File: src/rtl/spi_master_xfer_if.sv
`timescale 1ns/1ps
// Word-level request/response bundle between on-chip logic and the SPI master.
interface spi_master_xfer_if #(
    parameter int DATA_WIDTH = 8,
    parameter int SEL_W      = 1
);
    logic                  tx_valid;
    logic                  tx_ready;
    logic [DATA_WIDTH-1:0] tx_data;
    logic [SEL_W-1:0]      tx_sel;
    logic                  tx_hold;
    logic                  rx_valid;
    logic [DATA_WIDTH-1:0] rx_data;
    logic                  busy;

    modport master (
        output tx_valid, tx_data, tx_sel, tx_hold,
        input  tx_ready, rx_valid, rx_data, busy
    );

    modport slave (
        input  tx_valid, tx_data, tx_sel, tx_hold,
        output tx_ready, rx_valid, rx_data, busy
    );
endinterface

File: src/rtl/spi_master_xfer.sv
`timescale 1ns/1ps
// Full-duplex SPI master: each accepted word becomes one DATA_WIDTH-bit transaction,
// any SPI mode, either bit order, with optional select hold across a burst.
module spi_master_xfer #(
    parameter int         SYS_CLK_FREQ = 50_000_000,
    parameter int         SPI_CLK_FREQ = 10_000_000,
    parameter logic [1:0] SPI_MODE     = 2'd0,
    parameter int         SLAVE_LINES  = 1,
    parameter int         DATA_WIDTH   = 8,
    parameter bit         MSB_FIRST    = 1'b1
) (
    input  logic                   clk,
    input  logic                   rst_n,
    spi_master_xfer_if.slave       bus,
    output logic                   sclk,
    output logic                   mosi,
    input  logic                   miso,
    output logic [SLAVE_LINES-1:0] ss_n
);
    localparam int DIVIDER = SYS_CLK_FREQ / (2 * SPI_CLK_FREQ);
    localparam int SEL_W   = $clog2(SLAVE_LINES) + 1;
    localparam int DIV_W   = (DIVIDER > 1) ? $clog2(DIVIDER) : 1;
    localparam int BIT_W   = (DATA_WIDTH > 1) ? $clog2(DATA_WIDTH) : 1;
    localparam int EDGE_W  = BIT_W + 1;
    localparam logic CPOL  = SPI_MODE[1];
    localparam logic CPHA  = SPI_MODE[0];

    if (DIVIDER < 1) begin : g_bad_divider
        $error("spi_master_xfer: SYS_CLK_FREQ/(2*SPI_CLK_FREQ) must be at least 1");
    end
    if (DATA_WIDTH < 2) begin : g_bad_width
        $error("spi_master_xfer: DATA_WIDTH must be at least 2");
    end

    typedef enum logic [2:0] {IDLE, GAP, LEAD, SHIFT, TRAIL, DONE} state_e;

    function automatic logic [SLAVE_LINES-1:0] sel_decode(input logic [SEL_W-1:0] sel);
        logic [SLAVE_LINES-1:0] ss;
        ss = '1;
        for (int i = 0; i < SLAVE_LINES; i++)
            if (sel == SEL_W'(i)) ss[i] = 1'b0;
        return ss;
    endfunction

    // k is the position in transmit order, mapped onto the word by MSB_FIRST
    function automatic logic word_bit(input logic [DATA_WIDTH-1:0] w, input logic [BIT_W-1:0] k);
        logic [BIT_W-1:0] idx;
        idx = MSB_FIRST ? BIT_W'(DATA_WIDTH - 1) - k : k;
        return w[idx];
    endfunction

    function automatic logic [DATA_WIDTH-1:0] shift_in(input logic [DATA_WIDTH-1:0] r, input logic b);
        return MSB_FIRST ? {r[DATA_WIDTH-2:0], b} : {b, r[DATA_WIDTH-1:1]};
    endfunction

    state_e                 state_q, state_d;
    logic [DIV_W-1:0]       div_cnt_q, div_cnt_d;
    logic [EDGE_W-1:0]      edge_cnt_q, edge_cnt_d;
    logic [DATA_WIDTH-1:0]  tx_word_q, tx_word_d;
    logic [DATA_WIDTH-1:0]  rx_sh_q, rx_sh_d;
    logic [SEL_W-1:0]       sel_q, sel_d;
    logic                   hold_req_q, hold_req_d;
    logic                   hold_q, hold_d;
    logic [SEL_W-1:0]       held_sel_q, held_sel_d;
    logic                   sclk_q, sclk_d;
    logic                   mosi_q, mosi_d;
    logic [SLAVE_LINES-1:0] ss_n_q, ss_n_d;
    logic                   rx_valid_q, rx_valid_d;
    logic [DATA_WIDTH-1:0]  rx_data_q, rx_data_d;
    logic                   half_end, edge_go;
    logic [EDGE_W-1:0]      edge_idx;

    always_comb begin
        state_d    = state_q;
        div_cnt_d  = div_cnt_q;
        edge_cnt_d = edge_cnt_q;
        tx_word_d  = tx_word_q;
        rx_sh_d    = rx_sh_q;
        sel_d      = sel_q;
        hold_req_d = hold_req_q;
        hold_d     = hold_q;
        held_sel_d = held_sel_q;
        sclk_d     = sclk_q;
        mosi_d     = mosi_q;
        ss_n_d     = ss_n_q;
        rx_valid_d = 1'b0;
        rx_data_d  = rx_data_q;
        edge_go    = 1'b0;
        edge_idx   = edge_cnt_q;
        half_end   = (div_cnt_q == DIV_W'(DIVIDER - 1));

        if (state_q != IDLE)
            div_cnt_d = half_end ? '0 : div_cnt_q + 1'b1;

        case (state_q)
            IDLE: begin
                if (bus.tx_valid) begin
                    tx_word_d  = bus.tx_data;
                    sel_d      = bus.tx_sel;
                    hold_req_d = bus.tx_hold;
                    div_cnt_d  = '0;
                    // switching targets under a held select needs a deselect gap first
                    if (hold_q && bus.tx_sel != held_sel_q) begin
                        state_d = GAP;
                        ss_n_d  = '1;
                    end else begin
                        state_d = LEAD;
                        ss_n_d  = sel_decode(bus.tx_sel);
                        mosi_d  = word_bit(bus.tx_data, '0);
                    end
                end
            end
            GAP: begin
                if (half_end) begin
                    state_d = LEAD;
                    ss_n_d  = sel_decode(sel_q);
                    mosi_d  = word_bit(tx_word_q, '0);
                end
            end
            LEAD: begin
                if (half_end) begin
                    state_d    = SHIFT;
                    sclk_d     = ~CPOL;
                    edge_go    = 1'b1;
                    edge_idx   = '0;
                    edge_cnt_d = '0;
                end
            end
            SHIFT: begin
                if (half_end) begin
                    if (edge_cnt_q == EDGE_W'(2 * DATA_WIDTH - 1)) begin
                        state_d = TRAIL;
                    end else begin
                        sclk_d     = ~sclk_q;
                        edge_go    = 1'b1;
                        edge_idx   = edge_cnt_q + 1'b1;
                        edge_cnt_d = edge_idx;
                    end
                end
            end
            TRAIL: begin
                if (half_end) state_d = DONE;
            end
            DONE: begin
                state_d    = IDLE;
                rx_valid_d = 1'b1;
                rx_data_d  = rx_sh_q;
                mosi_d     = 1'b0;
                hold_d     = hold_req_q;
                held_sel_d = sel_q;
                if (!hold_req_q) ss_n_d = '1;
            end
            default: state_d = IDLE;
        endcase

        // edge_idx even = leading edge, odd = trailing edge
        if (edge_go) begin
            if (!edge_idx[0]) begin
                if (CPHA) mosi_d  = word_bit(tx_word_q, BIT_W'(edge_idx >> 1));
                else      rx_sh_d = shift_in(rx_sh_q, miso);
            end else begin
                if (CPHA)
                    rx_sh_d = shift_in(rx_sh_q, miso);
                else if (edge_idx != EDGE_W'(2 * DATA_WIDTH - 1))
                    mosi_d = word_bit(tx_word_q, BIT_W'(EDGE_W'(edge_idx + 1'b1) >> 1));
            end
        end
    end

    always_ff @(posedge clk or negedge rst_n) begin
        if (!rst_n) begin
            state_q    <= IDLE;
            div_cnt_q  <= '0;
            edge_cnt_q <= '0;
            tx_word_q  <= '0;
            rx_sh_q    <= '0;
            sel_q      <= '0;
            hold_req_q <= 1'b0;
            hold_q     <= 1'b0;
            held_sel_q <= '0;
            sclk_q     <= CPOL;
            mosi_q     <= 1'b0;
            ss_n_q     <= '1;
            rx_valid_q <= 1'b0;
            rx_data_q  <= '0;
        end else begin
            state_q    <= state_d;
            div_cnt_q  <= div_cnt_d;
            edge_cnt_q <= edge_cnt_d;
            tx_word_q  <= tx_word_d;
            rx_sh_q    <= rx_sh_d;
            sel_q      <= sel_d;
            hold_req_q <= hold_req_d;
            hold_q     <= hold_d;
            held_sel_q <= held_sel_d;
            sclk_q     <= sclk_d;
            mosi_q     <= mosi_d;
            ss_n_q     <= ss_n_d;
            rx_valid_q <= rx_valid_d;
            rx_data_q  <= rx_data_d;
        end
    end

    assign bus.tx_ready = (state_q == IDLE);
    assign bus.busy     = (state_q != IDLE) || hold_q;
    assign bus.rx_valid = rx_valid_q;
    assign bus.rx_data  = rx_data_q;
    assign sclk         = sclk_q;
    assign mosi         = mosi_q;
    assign ss_n         = ss_n_q;
endmodule
File: src/flat_wrapper.sv
// flat-port wrapper written by rule: the top's interface ports become plain ports
module spi_master_xfer_flat 
#(
    parameter int         SYS_CLK_FREQ = 50_000_000,
    parameter int         SPI_CLK_FREQ = 10_000_000,
    parameter logic [1:0] SPI_MODE     = 2'd0,
    parameter int         SLAVE_LINES  = 1,
    parameter int         DATA_WIDTH   = 8,
    parameter bit         MSB_FIRST    = 1'b1
)
  (clk, rst_n, sclk, mosi, miso, ss_n, bus_tx_valid, bus_tx_data, bus_tx_sel, bus_tx_hold, bus_tx_ready, bus_rx_valid, bus_rx_data, bus_busy);
  spi_master_xfer_if #(.DATA_WIDTH(DATA_WIDTH)) bus_i ();
  input  logic clk;
  input  logic rst_n;
  output logic sclk;
  output logic mosi;
  input  logic miso;
  output logic [SLAVE_LINES-1:0] ss_n;
  input wire logic [$bits(bus_i.tx_valid)-1:0] bus_tx_valid;
  input wire logic [$bits(bus_i.tx_data)-1:0] bus_tx_data;
  input wire logic [$bits(bus_i.tx_sel)-1:0] bus_tx_sel;
  input wire logic [$bits(bus_i.tx_hold)-1:0] bus_tx_hold;
  output wire logic [$bits(bus_i.tx_ready)-1:0] bus_tx_ready;
  output wire logic [$bits(bus_i.rx_valid)-1:0] bus_rx_valid;
  output wire logic [$bits(bus_i.rx_data)-1:0] bus_rx_data;
  output wire logic [$bits(bus_i.busy)-1:0] bus_busy;
  assign bus_i.tx_valid = bus_tx_valid;
  assign bus_i.tx_data = bus_tx_data;
  assign bus_i.tx_sel = bus_tx_sel;
  assign bus_i.tx_hold = bus_tx_hold;
  assign bus_tx_ready = bus_i.tx_ready;
  assign bus_rx_valid = bus_i.rx_valid;
  assign bus_rx_data = bus_i.rx_data;
  assign bus_busy = bus_i.busy;
  spi_master_xfer #(.SYS_CLK_FREQ(SYS_CLK_FREQ), .SPI_CLK_FREQ(SPI_CLK_FREQ), .SPI_MODE(SPI_MODE), .SLAVE_LINES(SLAVE_LINES), .DATA_WIDTH(DATA_WIDTH), .MSB_FIRST(MSB_FIRST)) u_core (.clk(clk), .rst_n(rst_n), .bus(bus_i), .sclk(sclk), .mosi(mosi), .miso(miso), .ss_n(ss_n));
endmodule
File: config.mk
export PLATFORM = asap7
export DESIGN_NAME = spi_master_xfer_flat
export DESIGN_NICKNAME = d
export VERILOG_FILES = /design/src/rtl/spi_master_xfer_if.sv /design/src/rtl/spi_master_xfer.sv /design/src/flat_wrapper.sv
export SDC_FILE = /design/constraint.sdc
export NUM_CORES = 1
export LEC_CHECK = 0
export ABC_AREA = 1
export BUFFER_PORTS_ARGS = -buffer_cell BUFx3_ASAP7_75t_R
export CELL_PAD_IN_SITES_DETAIL_PLACEMENT = 1
export CELL_PAD_IN_SITES_GLOBAL_PLACEMENT = 2
export CORE_ASPECT_RATIO = 0.7
export CORE_UTILIZATION = 42
export CORNER = BC
export CTS_BUF_LIST = BUFx16f_ASAP7_75t_R
export CTS_CLUSTER_DIAMETER = 30
export DETAILED_ROUTE_END_ITERATION = 7
export GPL_TIMING_DRIVEN = 0
export PLACE_DENSITY = 0.83
export SETUP_SLACK_MARGIN = 2.0
export SYNTH_ARGS = -nofsm -noshare
export SYNTH_HDL_FRONTEND = slang
export SYNTH_SLANG_ARGS = --single-unit
File: constraint.sdc
# times in ps, capacitances in fF
create_clock -name clk -period 360 [get_ports clk]
set_input_delay 54 -clock clk [delete_from_list [all_inputs] [get_ports clk]]
set_output_delay 54 -clock clk [all_outputs]
set_load 3 [all_outputs]
# Yosys cells after proc, flatten, opt, wreduce, memory -nomap -nowiden
# Index checks and enable logic that the tools add are counted.
# classes
muxes	41
n_bitwise	2
n_eq_ne	16
n_addsub	4
magnitude_cmp	1
n_reduce_logical	11
# ops
operator	n
2-to-1 mux 1 bit	24
2-to-1 mux 3 bit	6
case mux 3 bit (5 select lines)	1
2-to-1 mux 4 bit	3
!= test 2 x 1 -> 1 bit, second input constant	5
adder 4 x 1 -> 4 bit, second input constant	2
case mux 4 bit (2 select lines)	1
AND reduction 4 bit	2
equality test 3 x 2 -> 1 bit, second input constant	2
equality test 3 bit, second input constant	2
!= test 2 bit, second input constant	3
case mux 1 bit (3 select lines)	2
AND reduction 6 bit	1
nonzero test 3 bit	2
equality test 4 bit, second input constant	1
< comparator 3 x 4 -> 1 bit, second input constant	1
!= test 4 bit, second input constant	1
case mux 1 bit (2 select lines)	2
AND reduction 2 bit	2
binary-select mux 1 bit (select 3 bit)	1
equality test 3 x 1 -> 1 bit, second input constant	1
zero test 3 bit	1
subtractor 3 bit, first input constant	1
2-to-1 mux 2 bit	1
6 further kinds	7
# totals
in_bits	14
output_inout_bits	14
reg_bits	40
elab_cells	89

# Logic depth before layout (Yosys ltp)
# Gate-level depths: netlist of the first run.
# logic_depth
depth_word	11
depth_mapped	12
depth_no_buf	11

# Least setup slack after synthesis of the first run
# No wires, ideal clock.
# synth_path
path_kind	flip-flop to flip-flop
start	register u_core.state_q[2]
end	register u_core.rx_sh_q[7]
required_time_ps	345.3
period_less_slack_ps	229.5
path_buffers	1
path_stages_with_launch	9
arrival_time_ps	214.8
path_slack_ps	130.5
path_cell_list	DFFASRHQNx1 NAND2x1 NOR2x1 INVx1 AO21x1 NOR2x1 BUFx4f NOR2x1 AO21x1
# synth_between
elab_chain_len	4
elab_cells_between_ends	6
classes_between	2 x eq/ne; 2 x mux; 1 x bitwise; 1 x reduce/logical
# synth_lines
element	line	source
from (decl)	spi_master_xfer.sv:56	state_e state_q, state_d;
from (signal assigned)	spi_master_xfer.sv:187	state_q <= state_d;
equality test 3 x 2 -> 1 bit	spi_master_xfer.sv:95	case (state_q)
case mux 4 bit (2 select lines)	spi_master_xfer.sv:95	
inverter 1 bit (no source line)	--	
AND reduction 2 bit (no source line) *	--	
to (signal assigned)	spi_master_xfer.sv:191	rx_sh_q <= rx_sh_d;
to (decl)	spi_master_xfer.sv:60	logic [DATA_WIDTH-1:0] rx_sh_q, rx_sh_d;
# Mark *: on every way between the ends. The rest lies on a longest branch, timed or not.
# A chain may end at the register's enable or synchronous reset.

# Worst setup path in the final report of the first run
# layout_path
start	register u_core.state_q[2]
end	register u_core.rx_sh_q[6]
# The elaborated chain is that of the path after synthesis.

==> impl_metrics.py, run 1 <==
metrics = {
    "min_path": {
        "hp-class": "input pin to asynchronous set/reset pin",
    },
    "synth": {
        "ys_seq_area_share_pct": 44.85,
        "ys_async_sr_fraction_pct": 100.0,
        "syn_inst": 250,
        "yosysWarningCount": 1,
        "synth_cell_types": 28,
        "syn_area_um2": 33.81,
        "synth_seq_cells": 40,
        "avgSynthCellArea_um2": 0.1352,
        "synthFlopType": "DFFASRHQNx1",
    },
    "finish": {
        "final_layout_size_suffix_gt1_share_pct": 22.05,
        "finalNonFillerCells": 376,
        "final_area_um2": 41.07,
        "num-fill-cells": 566,
        "fin_nets": 336,
        "layout_common_cells": "40 x INVx1, 40 x DFFASRHQNx1, 40 x TIEHIx1, 33 x AO21x1, 32 x NOR2x1",
        "syn_to_final_growth_pct": 21.47,
        "antenna_cells": 0,
    },
    "sta": {
        "worstMarginPinSlew_ps": 100.4,
        "fin_tns_setup_ps": 0,
        "finalSetupViolCount": 0,
        "maxSlewHeadroom_pct": 68.63,
        "report.final.slew_viol_count": 0,
        "grt_setup_unrepaired": "no",
        "min_period_ps": 257.8,
        "layout_setup_ws_ps": 102.2,
        "final.period_utilization_pct": 71.61,
        "fmax_ghz": 3.879,
        "hold_ws_ps": 30.97,
        "finalHoldViolations": 0,
        "clock_skew_ps": 2.891,
    },
    "critical_path": {
        "critPathMaxStageDelay_ps": 62,
        "worstSetupPathType": "flip-flop to flip-flop",
        "cp-startpoint": "u_core.state_q[2]",
        "r2r-start": "u_core.state_q[2]",
        "cp.required_ps": 377,
        "critPathMostFrequentCell": "NOR2x1",
        "endpoint_kind": "flip-flop",
        "cp_slowest_cell": "DFFASRHQNx1",
        "crit_path_max_fanout": 10,
        "critPathLaunchType": "flip-flop",
        "crit_chain": "NAND2x1, NOR2x1, INVx1, AO21x1, NOR2x1, BUFx4f, NOR2x1, AO21x1",
        "critPathArrivalTime_ps": 275,
    },
    "die": {
        "die_h_um": 9.506,
        "dieArea_um2": 120.9,
        "ios": 28,
        "die_w_um": 12.72,
        "core_area_um2": 77.94,
        "start_util_pct": 43.38,
        "rows": 27,
    },
    "route": {
        "wl_per_cell_um": 1.646,
        "ant_nets": 0,
        "post_drt_via_cell_ratio": 6.098,
        "postRouteWirelength_um": 619,
        "vias": 2293,
        "drc": 0,
        "drt_iter0_markers": 45,
        "first_pass_iters": 2,
    },
    "clocking": {
        "clk_pin_slew_worst_paths_ps": 8,
        "cts.sinks": 40,
        "clock_latency_ps": 33,
        "root_buffer": "BUFx16f",
        "cts_hold_buffers": 0,
        "cts_max_level": 2,
        "ctsResizeCount": 0,
        "cts_setup_buffers": 0,
        "cts_tree": "done",
        "numCtsBuffers": 5,
        "cts_buffer_depth": 2,
    },
    "global_route": {
        "track_usage_pct": 6.753,
        "grt_pass1_wl_um": 1039,
        "grt_overflow_total": 0,
        "grt_pass1_vias": 2239,
        "grt_max_degree": 41,
    },
    "outcome": {
        "outcome": "complete, no violations",
    },
    "power": {
        "power.density_mw_per_mm2": 29990,
        "p_leak_nw": 19.49,
        "peakVddDrop_v": 0.008476,
    },
    "placed_design": {
        "pre_cts_ws_ps": 103.2,
        "place_area_um2": 39.37,
        "gp_congestion": 0.5371,
        "hpwl_um": 475.3,
        "dpl.cell_count": 369,
        "port_buffers": 26,
    },
    "flow_run": {
        "drv_cap": 0,
    },
}
[cells by family after synthesis]
| kind of cell | after synthesis | synth area share (%) |
|---|---|---|
| and+or+nand+nor | 70 | 18.89 |
| xor gates and xnor gates | 3 | 1.466 |
| DFF | 40 | 44.85 |
| other | 1 | 0.1294 |
| AOI/OAI and AO/OA | 83 | 25.66 |
| buffers and inverters | 53 | 9.013 |
[final timing paths]
check	end	slack, ps	depth (start not counted)
setup / recovery	u_core.rx_sh_q[6]	102	8
hold / removal	u_core.bus.rx_data[6]	31	1
setup reg to reg	u_core.rx_sh_q[6]	102	8
hold reg to reg	u_core.sclk	40	1
max in group asynchronous	u_core.ss_n	282	1
min in group clk	u_core.rx_sh_q[0]	34	2
[state kept, by name, indices dropped and copies added (netlist names)]
| register | count |
|---|---|
| u_core.sclk | 1 |
| u_core.sel_q | 1 |
| u_core.tx_word_q | 8 |
| u_core.bus.rx_data | 8 |
| u_core.div_cnt_q | 1 |
| u_core.hold_q | 1 |
| u_core.hold_req_q | 1 |
| u_core.edge_cnt_q | 4 |
| u_core.mosi | 1 |
| u_core.state_q | 3 |
| u_core.rx_sh_q | 8 |
| u_core.ss_n | 1 |
| u_core.held_sel_q | 1 |
| u_core.bus.rx_valid | 1 |
[report_power, final]
group          switching (mW)  leakage, nW  internal, mW
Combinational           0.383         13.1         0.299
Sequential             0.0672         4.69         0.288
Clock                  0.0674         1.68         0.128
[worst max-delay path: cells and delay by family, from the launching register on]
kind            cells  cell delay, ps
compound gates      2              35
flops               1              62
buf+inv             2              42
simple gates        4              99
[synth_stat cells (all sizes together), types with 3 or more instances]
library cell,n,area (um^2)
AND3,8,0.6998
NAND2,23,2.070
XOR2,3,0.4957
NOR2,33,2.945
OA21,16,1.633
AO21,33,2.887
AND2,4,0.3499
BUF,10,0.9623
DFFASRHQN,40,15.16
AOI21,18,2.100
INV,43,2.085
OAI21,12,1.400
[cell type report]
type / count / area (um^2) / area share, %
inverters: 43 / 2.085 / 5.076
flip-flops and latches: 40 / 15.16 / 36.92
repair buffers: 26 / 2.274 / 5.538
multi-input cells: 156 / 15.56 / 37.88
plain buffers: 10 / 0.9623 / 2.343
well taps: 54 / 1.575 / 3.834
clock inverters: 2 / 0.1021 / 0.2485
clock buffers: 5 / 1.604 / 3.905
tie cells: 40 / 1.750 / 4.260
[through the flow]
stage | util (%) | power [mW]
final | 52.69 | 1.232
after global routing | 52.69 | 1.281
after CTS | 52.69 | 1.241
after detailed placement | 50.51 | 1.044
after global placement | 50.51 | 1.039
after floorplan | - | 0.9370
[per-layer routing]
layer	track usage (%)	wire length, um
M7	0	0
M6	0	0
M5	1.835	17
M4	2.512	35
M3	12.26	271
M2	16.50	295
Note: power is estimated with default switching activity, not from simulation.
==> run 2, diff against run 1 <==
ABC_AREA = 0   (was 1)
CORE_UTILIZATION = 39   (was 42)
PLACE_DENSITY = 0.77   (was 0.83)
clock period = 260 ps   (was 360 ps; I/O delays follow)
==> impl_metrics.py, run 2 <==
metrics = {
    "critical_path": {
        "worstRegToRegCells": 8,
        "regToRegEndpoint": "u_core.mosi",
        "worstSetupPathType": "flip-flop to flip-flop",
        "critPathLaunchType": "flip-flop",
        "critPathMaxStageDelay_ps": 61,
        "critPathArrivalTime_ps": 278,
        "crit_path_max_fanout": 8,
        "cp.required_ps": 288,
        "crit_chain": "INVx3, AND3x1, BUFx6f, OA211x2, AOI221x1, OA211x2, OR4x1, AND3x2",
        "cp_slowest_cell": "DFFASRHQNx1",
        "reg2reg_slack_ps": 10,
        "critical_path_buf_inv_count": 2,
        "crit_family": "compound AO/OA/AOI/OAI gates",
        "cp-startpoint": "u_core.div_cnt_q",
        "r2r-start": "u_core.div_cnt_q",
        "endpoint_kind": "flip-flop",
        "critPathMostFrequentCell": "OA211x2",
    },
    "finish": {
        "final_area_um2": 38.68,
        "num-fill-cells": 537,
        "antenna_cells": 0,
        "layout_common_cells": "40 x DFFASRHQNx1, 40 x TIEHIx1, 28 x BUFx3, 27 x INVx1, 19 x AO21x1",
        "final_layout_size_suffix_gt1_share_pct": 28.67,
        "fin_nets": 306,
        "syn_to_final_growth_pct": 23.91,
        "finalNonFillerCells": 347,
    },
    "synth": {
        "yosys.area.top_type": "DFFASRHQNx1",
        "synth_cell_types": 29,
        "synthFlopType": "DFFASRHQNx1",
        "ys_async_sr_fraction_pct": 100.0,
        "synthMostInstantiatedCell": "DFFASRHQNx1",
        "synth_area_leaders": "DFFASRHQNx1 49%, OA21x2 5.9%, AO21x1 5.3%",
        "syn_inst": 219,
        "yosysWarningCount": 1,
        "syn_area_um2": 31.22,
        "ys_seq_area_share_pct": 48.58,
        "synthTopCellsByCount": "40 x DFFASRHQNx1, 27 x INVx1, 19 x AO21x1",
        "synth_seq_cells": 40,
        "avgSynthCellArea_um2": 0.1425,
        "synthDominantCellAreaShare_pct": 48.58,
    },
    "global_route": {
        "track_usage_pct": 6.413,
        "grt_overflow_total": 0,
        "grt_pass1_vias": 2038,
        "use_m2_pct": 16.96,
        "use_m4_pct": 2.219,
        "grt_max_degree": 41,
        "grt_busiest_layer": "M2",
        "gr-usage-m3_pct": 10.67,
        "grt_pass1_wl_um": 997,
    },
    "clocking": {
        "numCtsBuffers": 5,
        "root_buffer": "BUFx16f",
        "clock_latency_ps": 32,
        "cts_max_level": 2,
        "cts.sinks": 40,
        "cts_hold_buffers": 0,
        "cts_tree": "done",
        "ctsResizeCount": 0,
        "cts_setup_buffers": 0,
        "cts_buffer_depth": 2,
        "clk_pin_slew_worst_paths_ps": 9,
    },
    "sta": {
        "final.period_utilization_pct": 96.20,
        "finalHoldViolations": 0,
        "maxSlewHeadroom_pct": 70.40,
        "finalSetupViolCount": 0,
        "hold_ws_ps": 18.45,
        "report.final.slew_viol_count": 0,
        "worstMarginPinSlew_ps": 94.72,
        "clock_skew_ps": 2.042,
        "grt_setup_unrepaired": "no",
        "fin_tns_setup_ps": 0,
        "fmax_ghz": 3.998,
        "min_period_ps": 250.1,
    },
    "die": {
        "die_w_um": 12.69,
        "dieArea_um2": 120.4,
        "core_area_um2": 77.55,
        "die_h_um": 9.485,
        "ios": 28,
        "rows": 27,
        "start_util_pct": 40.25,
    },
    "route": {
        "postRouteWirelength_um": 599,
        "post_drt_via_cell_ratio": 6.323,
        "ant_nets": 0,
        "drt_iter0_markers": 48,
        "wl_per_cell_um": 1.726,
        "vias": 2194,
        "first_pass_iters": 2,
        "drc": 0,
    },
    "placed_design": {
        "hpwl_um": 444,
        "dpl.cell_count": 339,
        "port_buffers": 27,
        "gp_congestion": 0.5249,
        "place_area_um2": 36.86,
    },
    "min_path": {
        "hp-class": "input pin to asynchronous set/reset pin",
    },
    "power": {
        "p_clk_share_pct": 21.6,
        "peakVddDrop_v": 0.01015,
        "power.density_mw_per_mm2": 33740,
        "power_switching_mw": 0.4974,
        "p_leak_nw": 19.54,
        "swShare_pct": 38.11,
        "p_comb_share_pct": 45.1,
        "p_int_mw": 0.8077,
        "p_seq_share_pct": 33.3,
    },
    "outcome": {
        "outcome": "complete, no violations",
    },
    "flow_run": {
        "drv_cap": 0,
    },
}
[run 2: final cells by class]
| class | instances | area (um^2) | area share, % |
|---|---|---|---|
| sequential | 40 | 15.16 | 39.20 |
| multi-input combinational | 138 | 13.79 | 35.66 |
| timing repair buffer | 27 | 2.362 | 6.106 |
| tie | 40 | 1.750 | 4.523 |
| clock buffer | 5 | 1.604 | 4.146 |
| tap | 54 | 1.575 | 4.071 |
| inverter | 31 | 1.429 | 3.694 |
| buffer | 9 | 0.7873 | 2.035 |
| clock inverter | 3 | 0.2187 | 0.5654 |
[run 2: worst max path at each step]
stage,slack (ps),depth (start not counted),endpoint
after global placement,12,8,u_core.mosi
after detailed placement,12,8,u_core.mosi
final,10,8,u_core.mosi
after global routing,2,7,u_core.mosi
after floorplan,27,8,u_core.mosi
after CTS,11,8,u_core.mosi
[run 2: power by group through the flow]
stage | clock [mW] | sequential (mW) | combinational [mW]
6_report | 0.282 | 0.434 | 0.589
5_1_grt | 0.292 | 0.442 | 0.618
4_1_cts | 0.285 | 0.435 | 0.591
3_5_place_dp | 0 | 0.438 | 0.589
3_3_place_gp | 0 | 0.438 | 0.586
2_1_floorplan | 0 | 0.426 | 0.503
[run 2: per-layer routing]
layer,wire length (um),vias to the layer above,share of wire (%)
M7,0,-,0
M6,0,0,0
M5,17,0,2.8
M4,40,22,6.7
M3,256,81,43
M2,285,1244,48
M1,-,847,-
[run 2: stage by stage]
step / utilization (%) / power, mW / setup slack (ps)
4_1_cts: 49.88 / 1.312 / 10.67
6_report: 49.88 / 1.305 / 9.892
3_5_place_dp: 47.53 / 1.027 / 12.38
5_1_grt: 49.88 / 1.352 / 2.051
2_1_floorplan: - / 0.9290 / 27.46
3_3_place_gp: 47.53 / 1.025 / 12.27
[run 2: cell families after synthesis]
logic type / synth area share, %
AO/OA/AOI/OAI: 25.08
flip-flops: 48.58
other: 0.1401
AND/OR/NAND/NOR: 18.59
buffers and inverters: 7.099
XOR/XNOR: 0.5138
